==> src/rtl/usb_stream_frame_bridge.sv <==
// Turns the host bulk OUT byte stream into framed, CMD-tagged word writes.
// Each completed frame is answered with an ACK byte, and each rejected command with a NAK byte, on the bulk IN port.
module usb_stream_frame_bridge #(
    parameter int          DATA_WIDTH     = 32,
    parameter logic [7:0]  SYNC0          = 8'hAA,
    parameter logic [7:0]  SYNC1          = 8'hFF,
    parameter int          NUM_CMDS       = 2,
    parameter int          ACK_EN         = 1,
    parameter int          TIMEOUT_CYCLES = 0
) (
    input  logic                  clk_i,
    input  logic                  reset_n_i,
    input  logic [7:0]            out_data_i,
    input  logic                  out_valid_i,
    output logic                  out_ready_o,
    output logic [7:0]            in_data_o,
    output logic                  in_valid_o,
    input  logic                  in_ready_i,
    output logic [DATA_WIDTH-1:0] word_data_o,
    output logic [7:0]            word_cmd_o,
    output logic                  word_last_o,
    output logic                  word_valid_o,
    input  logic                  word_ready_i,
    output logic                  frame_err_o,
    output logic                  usb_led_o,
    output logic [2:0]            dbg_state_o
);

    // Handshakes: a transfer happens on a rising edge where valid and ready are both 1.
    // A valid side holds its payload stable until that transfer.

    localparam int BYTES = DATA_WIDTH / 8;
    localparam int BCW   = (BYTES > 1) ? $clog2(BYTES) : 1;
    localparam int TCW   = (TIMEOUT_CYCLES > 1) ? $clog2(TIMEOUT_CYCLES) : 1;
    localparam logic [BCW-1:0] BYTE_LAST = BCW'(BYTES - 1);
    localparam logic [TCW-1:0] IDLE_LIM  = TCW'((TIMEOUT_CYCLES > 0) ? TIMEOUT_CYCLES - 1 : 0);

    typedef enum logic [2:0] {
        S_HUNT0 = 3'd0,
        S_HUNT1 = 3'd1,
        S_CMD   = 3'd2,
        S_LEN   = 3'd3,
        S_DATA  = 3'd4,
        S_ACK   = 3'd5
    } state_t;

    state_t                r_state;
    state_t                w_next;
    logic                  r_alive;
    logic [7:0]            r_cmd;
    logic [8:0]            r_words_left;
    logic [BCW-1:0]        r_byte_cnt;
    logic [TCW-1:0]        r_idle;
    logic [DATA_WIDTH-1:0] r_shift;
    logic [DATA_WIDTH-1:0] r_word_data;
    logic [7:0]            r_word_cmd;
    logic                  r_word_last;
    logic                  r_word_valid;
    logic [7:0]            r_in_data;
    logic                  r_in_valid;
    logic                  r_frame_err;
    logic                  r_led;

    logic                  w_accept;
    logic                  w_timed;
    logic                  w_cmd_ok;
    logic                  w_word_hs;
    logic                  w_status_hs;
    logic                  w_timeout;
    logic [DATA_WIDTH-1:0] w_shift_next;
    logic                  w_latch_cmd;
    logic                  w_bad_cmd;
    logic                  w_latch_len;
    logic                  w_shift;
    logic                  w_word_done;
    logic                  w_send_ack;
    logic                  w_send_nak;

    // r_alive keeps out_ready_o low during reset and for the first cycle after it.
    assign out_ready_o  = r_alive && !r_word_valid && !r_in_valid;
    assign w_accept     = out_valid_i && out_ready_o;
    assign w_timed      = (r_state == S_CMD) || (r_state == S_LEN) || (r_state == S_DATA);
    assign w_cmd_ok     = (out_data_i != 8'd0) && (out_data_i <= 8'(NUM_CMDS));
    assign w_word_hs    = r_word_valid && word_ready_i;
    assign w_status_hs  = r_in_valid && in_ready_i;
    assign w_timeout    = (TIMEOUT_CYCLES > 0) && w_timed && !w_accept && !r_word_valid
                          && (r_idle == IDLE_LIM);
    assign w_shift_next = DATA_WIDTH'({r_shift, out_data_i});

    always_ff @(posedge clk_i or negedge reset_n_i) begin
        if (!reset_n_i) r_state <= S_HUNT0;
        else            r_state <= w_next;
    end

    always_comb begin
        w_next = r_state;
        case (r_state)
            S_HUNT0: if (w_accept && out_data_i == SYNC0) w_next = S_HUNT1;
            S_HUNT1: begin
                if (w_accept) begin
                    if (out_data_i == SYNC1)      w_next = S_CMD;
                    else if (out_data_i != SYNC0) w_next = S_HUNT0;
                end
            end
            S_CMD: begin
                if (w_timeout)     w_next = S_HUNT0;
                else if (w_accept) w_next = w_cmd_ok ? S_LEN : S_HUNT0;
            end
            S_LEN: begin
                if (w_timeout)     w_next = S_HUNT0;
                else if (w_accept) w_next = S_DATA;
            end
            S_DATA: begin
                if (w_timeout)                      w_next = S_HUNT0;
                else if (w_word_hs && r_word_last)  w_next = (ACK_EN != 0) ? S_ACK : S_HUNT0;
            end
            S_ACK:   if (w_status_hs) w_next = S_HUNT0;
            default: w_next = S_HUNT0;
        endcase
    end

    always_comb begin
        w_latch_cmd = (r_state == S_CMD) && w_accept && w_cmd_ok;
        w_bad_cmd   = (r_state == S_CMD) && w_accept && !w_cmd_ok;
        w_latch_len = (r_state == S_LEN) && w_accept;
        w_shift     = (r_state == S_DATA) && w_accept;
        w_word_done = w_shift && (r_byte_cnt == BYTE_LAST);
        w_send_ack  = (r_state == S_DATA) && w_word_hs && r_word_last && (ACK_EN != 0);
        w_send_nak  = w_bad_cmd && (ACK_EN != 0);
    end

    always_ff @(posedge clk_i or negedge reset_n_i) begin
        if (!reset_n_i) begin
            r_alive      <= 1'b0;
            r_cmd        <= 8'h00;
            r_words_left <= 9'd0;
            r_byte_cnt   <= '0;
            r_idle       <= '0;
            r_shift      <= '0;
            r_word_data  <= '0;
            r_word_cmd   <= 8'h00;
            r_word_last  <= 1'b0;
            r_word_valid <= 1'b0;
            r_in_data    <= 8'h00;
            r_in_valid   <= 1'b0;
            r_frame_err  <= 1'b0;
            r_led        <= 1'b0;
        end else begin
            r_alive     <= 1'b1;
            r_frame_err <= w_bad_cmd || w_timeout;

            if (!w_timed || w_accept || r_word_valid) r_idle <= '0;
            else                                       r_idle <= r_idle + 1'b1;

            if (w_latch_cmd) begin
                r_cmd <= out_data_i;
                r_led <= 1'b1;
            end

            // A LEN byte of zero selects the full 256-word frame.
            if (w_latch_len) begin
                r_words_left <= (out_data_i == 8'd0) ? 9'd256 : {1'b0, out_data_i};
                r_byte_cnt   <= '0;
            end

            if (w_shift) begin
                r_shift <= w_shift_next;
                if (w_word_done) begin
                    r_word_data  <= w_shift_next;
                    r_word_cmd   <= r_cmd;
                    r_word_last  <= (r_words_left == 9'd1);
                    r_word_valid <= 1'b1;
                    r_words_left <= r_words_left - 9'd1;
                    r_byte_cnt   <= '0;
                end else begin
                    r_byte_cnt   <= r_byte_cnt + 1'b1;
                end
            end else if (w_word_hs) begin
                r_word_valid <= 1'b0;
            end

            if (w_timeout) r_byte_cnt <= '0;

            if (w_send_ack) begin
                r_in_data  <= 8'h06;
                r_in_valid <= 1'b1;
            end else if (w_send_nak) begin
                r_in_data  <= 8'h15;
                r_in_valid <= 1'b1;
            end else if (w_status_hs) begin
                r_in_valid <= 1'b0;
            end
        end
    end

    assign in_data_o    = r_in_data;
    assign in_valid_o   = r_in_valid;
    assign word_data_o  = r_word_data;
    assign word_cmd_o   = r_word_cmd;
    assign word_last_o  = r_word_last;
    assign word_valid_o = r_word_valid;
    assign frame_err_o  = r_frame_err;
    assign usb_led_o    = r_led;
    assign dbg_state_o  = r_state;

endmodule

==> config.mk <==
export PLATFORM = asap7
export DESIGN_NAME = usb_stream_frame_bridge
export DESIGN_NICKNAME = d
export VERILOG_FILES = /design/src/rtl/usb_stream_frame_bridge.sv
export SDC_FILE = /design/constraint.sdc
export NUM_CORES = 1
export LEC_CHECK = 0
export ABC_AREA = 1
export BUFFER_PORTS_ARGS = -buffer_cell BUFx2_ASAP7_75t_R
export CAP_MARGIN = 20
export CORE_MARGIN = 1.2
export CORE_UTILIZATION = 53
export CORNER = TC
export DETAILED_ROUTE_END_ITERATION = 8
export PLACE_DENSITY = 0.78
export REMOVE_ABC_BUFFERS = 1
export SYNTH_ARGS = -nofsm -noshare
export SYNTH_HDL_FRONTEND = slang
export SYNTH_SLANG_ARGS = --single-unit
export TNS_END_PERCENT = 10
==> constraint.sdc <==
# times in ps, capacitances in fF
create_clock -name clk_i -period 260 [get_ports clk_i]
set_input_delay 52 -clock clk_i [delete_from_list [all_inputs] [get_ports clk_i]]
set_output_delay 52 -clock clk_i [all_outputs]
set_load 2 [all_outputs]
==> key figures, run 1 <==
Finish
  – Nets: 700
  – Final std cells w/o fill: 773
  – Post-Route Utilization: 68.79%
  – Antenna diodes: 0
  – FF+latch area: 36.01 sq um
  – Multi-input logic area: 26.51 sq um
  – FILL cells: 643
  – Ratio of cells with drive above 1 in the final layout: 26.34%
  – Area delta synth->final: 25.43%

Global route
  – Pin count of the biggest net entering global routing: 49
  – M4 Track Usage GR: 1.959%
  – GR Util M2: 16.93%
  – Total grt overflow: 0
  – Global Route M3 Usage: 17.16%
  – All-Layer GR Usage: 7.972%
  – First-pass GRT wire length: 2001 um
  – Vias in the first global route: 4,326
  – Gr busiest metal: M3

Outcome
  – Failing checks: setup timing
  – Status: finished with violations

Worst setup path
  – Crit path launch type: register
  – Reg2Reg Depth: 7
  – CP arrival: 315 ps
  – Crit. End Element: register
  – Kind of critical path: reg2reg
  – CP required: 307 ps
  – Worst-path maximum fanout: 24

STA
  – Setup TNS: -70.90 ps
  – Count of final hold-check violations: 0
  – Final setup fails: 14
  – FMAX: 3739 MHz
  – Rel. slew slack: 73.00%
  – Final period util: 102.9%
  – Final setup skew: 4.323 ps
  – Fin worst setup slack: -7.479 ps
  – Max-slew violation count: 0
  – Slew @ Worst Pin: 86.39 ps
  – Hold_ws: 5.126 ps
  – Unrepaired setup endpoints after global routing: true
  – Final worst path period need: 267.5 ps

Placed design
  – Dpl cells: 742
  – GP Congestion: 0.5234
  – Post-DP HPWL: 912.3 um
  – IO buf count: 65

Clock tree
  – CTS sink cnt: 95
  – TritonCTS buffer count: 9
  – Clock tree buffer depth: 2
  – Clock latency on the worst-skew pair: 64 ps
  – H-tree Lvls: 3
  – TritonCTS clock tree: built
  – CTS clock-pin slew for the worst setup and hold paths: 26 ps
  – CTS root buf: BUFx4

Yosys
  – Area share of the largest cell type after synthesis: 52.31%
  – Synth Warn #: 1
  – Synthesized instance count: 492
  – #FFs+latches synth: 95
  – Post-synth top area cell: DFFASRHQNx1
  – Ys flop type: DFFASRHQNx1
  – Sequential-to-total area share from yosys stat: 52.31%
  – Synth cell types: 30
  – Post-synth ARST share: 100.0%
  – Top cells by count, synth: INVx1, DFFASRHQNx1, AO21x1
  – Syn avg cell area: 0.1399 sq um
  – Post-Syn Area: 68.85 sq um
  – Count leader, synth: INVx1
  – Synth top area cells: DFFASRHQNx1, AO21x1, NOR2x1

Floorplan
  – Initial Utilization: 54.84%
  – Die area: 190.4 sq um
  – Cell row count: 41
  – Die Y-Extent: 13.80 um
  – Core box area: 125.5 sq um
  – Io pins: 70
  – Die width: 13.80 um

Pwr
  – Leakage power: 70.55 nW
  – Peak supply drop: 5830 uV
  – PnR Total Power: 1.471 mW
  – Power per cell area: 17,040 mW/mm^2

Route
  – Total number of vias: 4,664
  – Final ANT Viol Nets: 0
  – DR iter-0 viols: 120
  – Avg WL per Cell: 1.636 um
  – Residual DRC count: 0
  – Drt via density: 6.034
  – DRT Pass-1 Iters: 4
  – Drt total wl: 1265 um

Min path
  – Min-Delay Path Class: in2async

Run
  – Max-Cap Viols: 0
-- metrics by stage --
stage               worst slack (ps)  area (sq um)
floorplan                     -355.5         70.89
global placement               2.620         81.41
detailed placement            -2.415         81.41
CTS                           -4.596         83.84
global route                  -13.04         86.36
finish                        -7.479         86.36
-- layer usage --
layer	share of wire (%)	routed length, um
M7	0	0
M3	53	669
M6	0	0
M2	36	455
M5	3.9	49
M4	7.2	91
-- cell usage in the layout, fill, tap and decap left out, types with 16 or more instances in the layout --
| cell type | netlist | routed |
|---|---|---|
| TIEHIx1 | 1 | 96 |
| INVx1 | 97 | 95 |
| DFFASRHQNx1 | 95 | 95 |
| AO21x1 | 67 | 67 |
| BUFx2 | 16 | 64 |
| NOR2x1 | 59 | 51 |
| AND3x1 | 32 | 31 |
| BUFx3 | 9 | 31 |
| NAND2x1 | 29 | 28 |
| OAI21x1 | 16 | 16 |
-- worst max-delay path, cell delays in order, from the launching register on --
cell and delay (ps):
DFFASRHQNx1 68, BUFx3 28, NAND3x2 16, NOR2x2 19, AND3x4 38, BUFx16f 28
NOR2x1 18, AO21x1 19
-- cells by family (layout without fill, tap and decap cells) --
group                  count (synthesis)  count (layout)  synth area share (%)
AO/OA/AOI/OAI                        102             102                 14.44
other                                  2             100                0.1271
AND/OR/NAND/NOR                      154             154                 21.28
buffers and inverters                132             233                 10.21
XOR/XNOR                               7               7                 1.631
flip-flops                            95              95                 52.31
-- what timing repair did --
item / CTS / global route
endpoints found under the hold margin: 26 / 0
setup buffers: 5 / 6
gates resized for setup: 5 / 32
pin swaps: 2 / 12
endpoints found under the setup margin: 9 / 75
hold buffers: 3 / 0
gates cloned: 0 / 3
-- sequential cells by signal, summed over array words and instances, names as in the netlist --
signal and cells:
in_valid_o 1, r_shift 24, dbg_state_o 3, r_words_left 9, r_alive 1, word_last_o 1, word_data_o 32, r_byte_cnt 2
word_cmd_o 8, word_valid_o 1, usb_led_o 1, r_cmd 8, frame_err_o 1, in_data_o 3
-- area by class of cell --
| type | count | share of cell area (%) |
|---|---|---|
| tie cells | 100 | 5.065 |
| inverters | 105 | 5.639 |
| well taps | 82 | 2.769 |
| flip-flops and latches | 95 | 41.70 |
| multi-input cells | 263 | 30.69 |
| clock inverters | 2 | 0.2026 |
| clock buffers | 13 | 1.756 |
| repair buffers | 113 | 12.17 |
-- path summary, 6_finish.rpt --
check | startpoint | to | slack [ps]
setup reg to reg | in_valid_o$_DFFE_PN0P_ | word_data_o[10]$_DFFE_PN0P_ | -7
min in group clk_i | in_ready_i | in_valid_o$_DFFE_PN0P_ | 12
hold / removal | reset_n_i | in_data_o[2]$_DFFE_PN0P_ | 5
setup / recovery | in_valid_o$_DFFE_PN0P_ | word_data_o[10]$_DFFE_PN0P_ | -7
max in group asynchronous | reset_n_i | word_data_o[11]$_DFFE_PN0P_ | 171
hold reg to reg | in_data_o[2]$_DFFE_PN0P_ | in_data_o[2]$_DFFE_PN0P_ | 55
-- power by group --
group	switching (mW)	internal [mW]
logic	0.326	0.297
clock network	0.136	0.108
registers	0.0754	0.528
total	0.538	0.933
No activity file was read; power rests on OpenSTA's default activity.
==> inputs of run 2 (changes only) <==
--- a/config.mk
+++ b/config.mk
@@ -9,10 +9,11 @@
 export BUFFER_PORTS_ARGS = -buffer_cell BUFx2_ASAP7_75t_R
 export CAP_MARGIN = 20
 export CORE_MARGIN = 1.2
-export CORE_UTILIZATION = 53
+export CORE_UTILIZATION = 54
 export CORNER = TC
+export CTS_BUF_LIST = BUFx4_ASAP7_75t_R
 export DETAILED_ROUTE_END_ITERATION = 8
-export PLACE_DENSITY = 0.78
+export PLACE_DENSITY = 0.8
 export REMOVE_ABC_BUFFERS = 1
 export SYNTH_ARGS = -nofsm -noshare
 export SYNTH_HDL_FRONTEND = slang
==> run 2 against run 1 <==
Against the previous run: the flow still finishes with violations (setup timing); via count is 0.96% lower; non-clock buffer count is 2 higher; sequential power hardly changed.
==> key figures, run 2 (same netlist as run 1, synthesis figures left out) <==
STA
  – Fin worst setup slack: -6.409 ps
  – FMAX: 3754 MHz
  – Final setup fails: 10
  – Unrepaired setup endpoints after global routing: true
  – Count of final hold-check violations: 0
  – Rel. slew slack: 71.93%
  – Final period util: 102.5%
  – Slew @ Worst Pin: 89.83 ps
  – Setup TNS: -19.79 ps
  – Final setup skew: 4.623 ps
  – Max-slew violation count: 0
  – Final worst path period need: 266.4 ps
  – Hold_ws: 10.25 ps

Placed design
  – IO buf count: 65
  – GP Congestion: 0.5272
  – DP Worst Slack: 0.8483 ps
  – Post-DP HPWL: 898.6 um

Min path
  – Hold path start: word_ready_i
  – Min-Delay Path Class: in2reg

Outcome
  – Failing checks: setup timing
  – Status: finished with violations

Clock tree
  – Clock latency on the worst-skew pair: 65 ps
  – H-tree Lvls: 3
  – Clock tree buffer depth: 2
  – CTS sink cnt: 95
  – TritonCTS buffer count: 9
  – TritonCTS clock tree: built
  – CTS clock-pin slew for the worst setup and hold paths: 28 ps
  – CTS root buf: BUFx4

Route
  – Final ANT Viol Nets: 0
  – M2 WL: 448 um
  – M3 wire length: 639 um
  – Avg WL per Cell: 1.583 um
  – M4 wire length: 89 um
  – Residual DRC count: 0
  – DRT Pass-1 Iters: 3
  – Total number of vias: 4,619
  – DR iter-0 viols: 121
  – Drt total wl: 1227 um
  – Drt via density: 5.960

Finish
  – Multi-input logic area: 26.14 sq um
  – Antenna diodes: 0
  – Max FFs per register: 32
  – Area delta synth->final: 25.01%
  – Ratio of cells with drive above 1 in the final layout: 25.54%
  – FILL cells: 628
  – FF+latch area: 36.01 sq um
  – Most frequent cells in the layout: INVx1, TIEHIx1, DFFASRHQNx1
  – Nets: 702
  – Most common cell after layout, fill and taps aside: INVx1

Global route
  – Global Route M3 Usage: 16.97%
  – First-pass GRT wire length: 2013 um
  – All-Layer GR Usage: 8.028%
  – M4 Track Usage GR: 1.470%
  – Vias in the first global route: 4,291
  – GR Util M2: 17.77%
  – Pin count of the biggest net entering global routing: 42
  – Gr busiest metal: M2
  – Total grt overflow: 0

Pwr
  – Power per cell area: 16,850 mW/mm^2
  – PnR Total Power: 1.450 mW
  – Peak supply drop: 7436 uV
  – Leakage power: 70.53 nW

Floorplan
  – Initial Utilization: 55.37%
  – Io pins: 70
  – Cell row count: 41
  – Die area: 187.4 sq um
  – Die Y-Extent: 13.69 um
  – Core box area: 124.3 sq um
  – Die width: 13.69 um

Run
  – Max-Cap Viols: 0

Worst setup path
  – CP arrival: 214 ps
  – CP required: 208 ps
  – Crit path launch type: register
  – Crit. End Element: primary output
  – Kind of critical path: reg2out
  – R2R Path Start: dbg_state_o[0]$_DFFE_PN0P_
  – Crit path from: word_valid_o$_DFFE_PN0P_
  – Worst-path maximum fanout: 3
==> run 2: cell types whose count changed in the layout (fill, tap and decap cells not counted), sizes merged <==
| cell | previous run | this run |
|---|---|---|
| INV | 107 | 111 |
| BUF | 126 | 124 |
==> run 2: worst max-delay path: stages (launching register included) <==
cell         delay [ps]
DFFASRHQNx1          69
BUFx3                30
INVx4                11
NOR3x2               16
BUFx6f               22
==> run 2: timing repair <==
item / CTS / global route
setup buffers: 2 / 8
gates resized for setup: 10 / 24
hold buffers: 3 / 1
endpoints found under the hold margin: 26 / 1
setup endpoints to repair: 29 / 62
cloned: 0 / 2
pin swaps: 0 / 7
==> run 2: metrics by stage <==
stage          std cells  util, %  cell area [sq um]
6_report             775    69.22              86.07
3_3_place_gp         744    65.62              81.59
2_1_floorplan        563        -              70.89
4_1_cts              764    67.28              83.66
5_1_grt              775    69.22              86.07
3_5_place_dp         744    65.62              81.59
==> run 2: power breakdown <==
part / switching (mW) / leakage [nW] / total (mW) / internal [mW]
registers: 0.0737 / 16.8 / 0.602 / 0.528
logic: 0.328 / 52.1 / 0.631 / 0.303
clock network: 0.145 / 1.59 / 0.217 / 0.0724
total: 0.547 / 70.5 / 1.45 / 0.903
==> run 2: final cells by class <==
type                       instances  area share, %
inverter                         105          5.607
sequential                        95          41.84
tap                               82          2.778
clock buffer                       9          1.067
timing repair buffer             115          12.71
clock inverter                     6         0.5421
tie                              100          5.082
multi-input combinational        263          30.37
==> run 2: metal layers <==
metal,vias up,share of wire [%]
M7,-,0
M6,0,0
M5,0,3.9
M4,60,7.3
M3,227,52
M2,2537,37
M1,1795,-
==> run 2: worst paths after layout <==
path,to,slack (ps),depth (start not counted)
hold / removal,word_valid_o$_DFFE_PN0P_,10,3
min in group asynchronous,in_data_o[2]$_DFFE_PN0P_,18,3
setup / recovery,out_ready_o,-6,4
hold reg to reg,in_data_o[2]$_DFFE_PN0P_,55,1
setup reg to reg,dbg_state_o[1]$_DFFE_PN0P_,-4,9
max in group asynchronous,r_words_left[7]$_DFF_PN0_,153,4
==> inputs of run 3 (changes only) <==
--- a/config.mk
+++ b/config.mk
@@ -5,7 +5,7 @@
 export SDC_FILE = /design/constraint.sdc
 export NUM_CORES = 1
 export LEC_CHECK = 0
-export ABC_AREA = 1
+export ABC_AREA = 0
 export BUFFER_PORTS_ARGS = -buffer_cell BUFx2_ASAP7_75t_R
 export CAP_MARGIN = 20
 export CORE_MARGIN = 1.2
==> run 3 against run 2 <==
Against the previous run: non-clock buffer count rose by 4; clock skew barely moved; clock-buffer cell count rose by 1; the flow still finishes with violations (setup timing).
==> key figures, run 3 <==
Outcome
  – Status: finished with violations
  – Failing checks: setup timing

STA
  – Fin worst setup slack: -9.609 ps
  – Slew @ Worst Pin: 113.9 ps
  – Final period util: 103.7%
  – Final setup skew: 4.668 ps
  – Unrepaired setup endpoints after global routing: true
  – Rel. slew slack: 64.40%
  – Final worst path period need: 269.6 ps
  – Count of final hold-check violations: 0
  – FMAX: 3709 MHz
  – Final setup fails: 12
  – Max-slew violation count: 0

Clock tree
  – Clock tree buffer depth: 2
  – CTS sink cnt: 95
  – TritonCTS clock tree: built
  – Clock latency on the worst-skew pair: 66 ps
  – H-tree Lvls: 3
  – CTS clock-pin slew for the worst setup and hold paths: 28 ps
  – TritonCTS buffer count: 9
  – CTS root buf: BUFx4

Finish
  – Area delta synth->final: 25.85%
  – Nets: 649
  – Post-Route Utilization: 69.96%
  – Most common cell after layout, fill and taps aside: TIEHIx1
  – Final std cells w/o fill: 721
  – Antenna diodes: 0
  – Max FFs per register: 32
  – Ratio of cells with drive above 1 in the final layout: 31.20%
  – Most frequent cells in the layout: TIEHIx1, DFFASRHQNx1, BUFx2

Route
  – Total number of vias: 4,577
  – Drt total wl: 1270 um
  – M3 wire length: 633 um
  – Final ANT Viol Nets: 0
  – DRT Pass-1 Iters: 4
  – M4 wire length: 147 um
  – DR iter-0 viols: 120
  – M2 WL: 445 um
  – Top Metal Used: M5
  – Drt via density: 6.348
  – Avg WL per Cell: 1.761 um
  – Residual DRC count: 0

Worst setup path
  – CP arrival: 331 ps
  – Worst-path maximum fanout: 5
  – Kind of critical path: reg2reg
  – CP required: 322 ps
  – Crit path launch type: register
  – Crit. End Element: register

Placed design
  – Post-DP HPWL: 947.5 um
  – GP Congestion: 0.5359
  – IO buf count: 65
  – Dpl cells: 700

Yosys
  – Post-synth top area cell: DFFASRHQNx1
  – Top cells by count, synth: DFFASRHQNx1, INVx1, NAND2x1
  – Area share of the largest cell type after synthesis: 54.72%
  – Synth top area cells: DFFASRHQNx1, OA21x2, NAND2x1
  – Post-synth ARST share: 100.0%
  – Synthesized instance count: 436
  – Syn avg cell area: 0.1509 sq um
  – Sequential-to-total area share from yosys stat: 54.72%
  – Synth cell types: 37
  – #FFs+latches synth: 95
  – Count leader, synth: DFFASRHQNx1
  – Post-Syn Area: 65.81 sq um
  – Ys flop type: DFFASRHQNx1
  – Synth Warn #: 1

Floorplan
  – Cell row count: 40
  – Die width: 13.44 um
  – Die Y-Extent: 13.44 um
  – Io pins: 70
  – Initial Utilization: 55.59%
  – Die area: 180.6 sq um
  – Core box area: 118.4 sq um

Pwr
  – Peak supply drop: 9843 uV
  – Power per cell area: 19,980 mW/mm^2
  – Leakage power: 66.57 nW

Run
  – Max-Cap Viols: 0

Global route
  – Total grt overflow: 0
  – All-Layer GR Usage: 8.705%
  – Vias in the first global route: 4,243
  – Pin count of the biggest net entering global routing: 39
  – First-pass GRT wire length: 2062 um

Min path
  – Min-Delay Path Class: in2reg
-- run 3: worst max-delay path, stage by stage (launching register included) --
cell and delay [ps]:
DFFASRHQNx1 80, INVx4 11, OR4x1 52, BUFx6f 27, OR4x1 40, AO21x1 25
AO32x1 29
-- run 3: layer usage --
metal / vias up / track usage [%]
M1: 1727 / -
M2: 2488 / 20.21
M3: 311 / 17.26
M4: 51 / 2.747
M5: 0 / 2.624
M6: 0 / 0
M7: - / 0
-- run 3: layout make-up --
cell class	instances	area, sq um
Sequential cell	95	36.01
Fill cell	615	35.56
Multi-Input combinational cell	244	24.54
Timing Repair Buffer	119	11.05
Tie cell	100	4.374
Inverter	67	3.062
Tap cell	80	2.333
Clock buffer	10	1.021
Clock inverter	6	0.4374
-- run 3: path summary, 6_finish.rpt --
check,start,to,slack [ps],depth (start not counted)
max in group asynchronous,reset_n_i,r_alive$_DFF_PN0_,155,3
setup reg to reg,word_valid_o$_DFFE_PN0P_,r_words_left[7]$_DFF_PN0_,-10,6
min in group asynchronous,reset_n_i,word_data_o[18]$_DFFE_PN0P_,13,2
setup / recovery,word_valid_o$_DFFE_PN0P_,r_words_left[7]$_DFF_PN0_,-10,6
hold reg to reg,in_data_o[1]$_DFFE_PN0P_,in_data_o[1]$_DFFE_PN0P_,57,1
hold / removal,word_ready_i,word_valid_o$_DFFE_PN0P_,10,3
-- run 3: repair_timing --
| action | 4_1_cts | 5_1_grt |
|---|---|---|
| setup endpoints to repair | 77 | 73 |
| pin swaps | 3 | 6 |
| gates resized for setup | 11 | 11 |
| setup buffers | 1 | 1 |
| endpoints found under the hold margin | 20 | 0 |
| hold buffers | 2 | 0 |
| cloned | 1 | 0 |
-- run 3: kinds of logic after synthesis --
kind of cell | Yosys count | share of synthesized area (%)
AO/OA/AOI/OAI | 110 | 17.81
XOR/XNOR | 1 | 0.2437
buffers and inverters | 95 | 8.418
flip-flops | 95 | 54.72
other | 2 | 0.1329
AND/OR/NAND/NOR | 133 | 18.68
-- run 3: power breakdown --
part	internal [mW]	switching, mW	leakage [nW]
sequential	0.610	0.122	16.3
clock	0.0782	0.145	1.65
combinational	0.355	0.345	48.7
-- run 3: metrics by stage --
stage          worst slack, ps  setup TNS (ps)  power (mW)  hold WS (ps)  area [sq um]
5_1_grt                 -17.71          -219.2       1.712         5.022         82.83
2_1_floorplan           -303.4          -11909       1.202         30.84         67.58
6_report                -9.609          -42.14       1.655         9.703         82.83
3_3_place_gp           -0.1883         -0.5972       1.413         56.40         80.06
4_1_cts                 -9.355          -31.56       1.649         8.958         82.25
3_5_place_dp            -3.361          -30.54       1.424         58.56         80.06
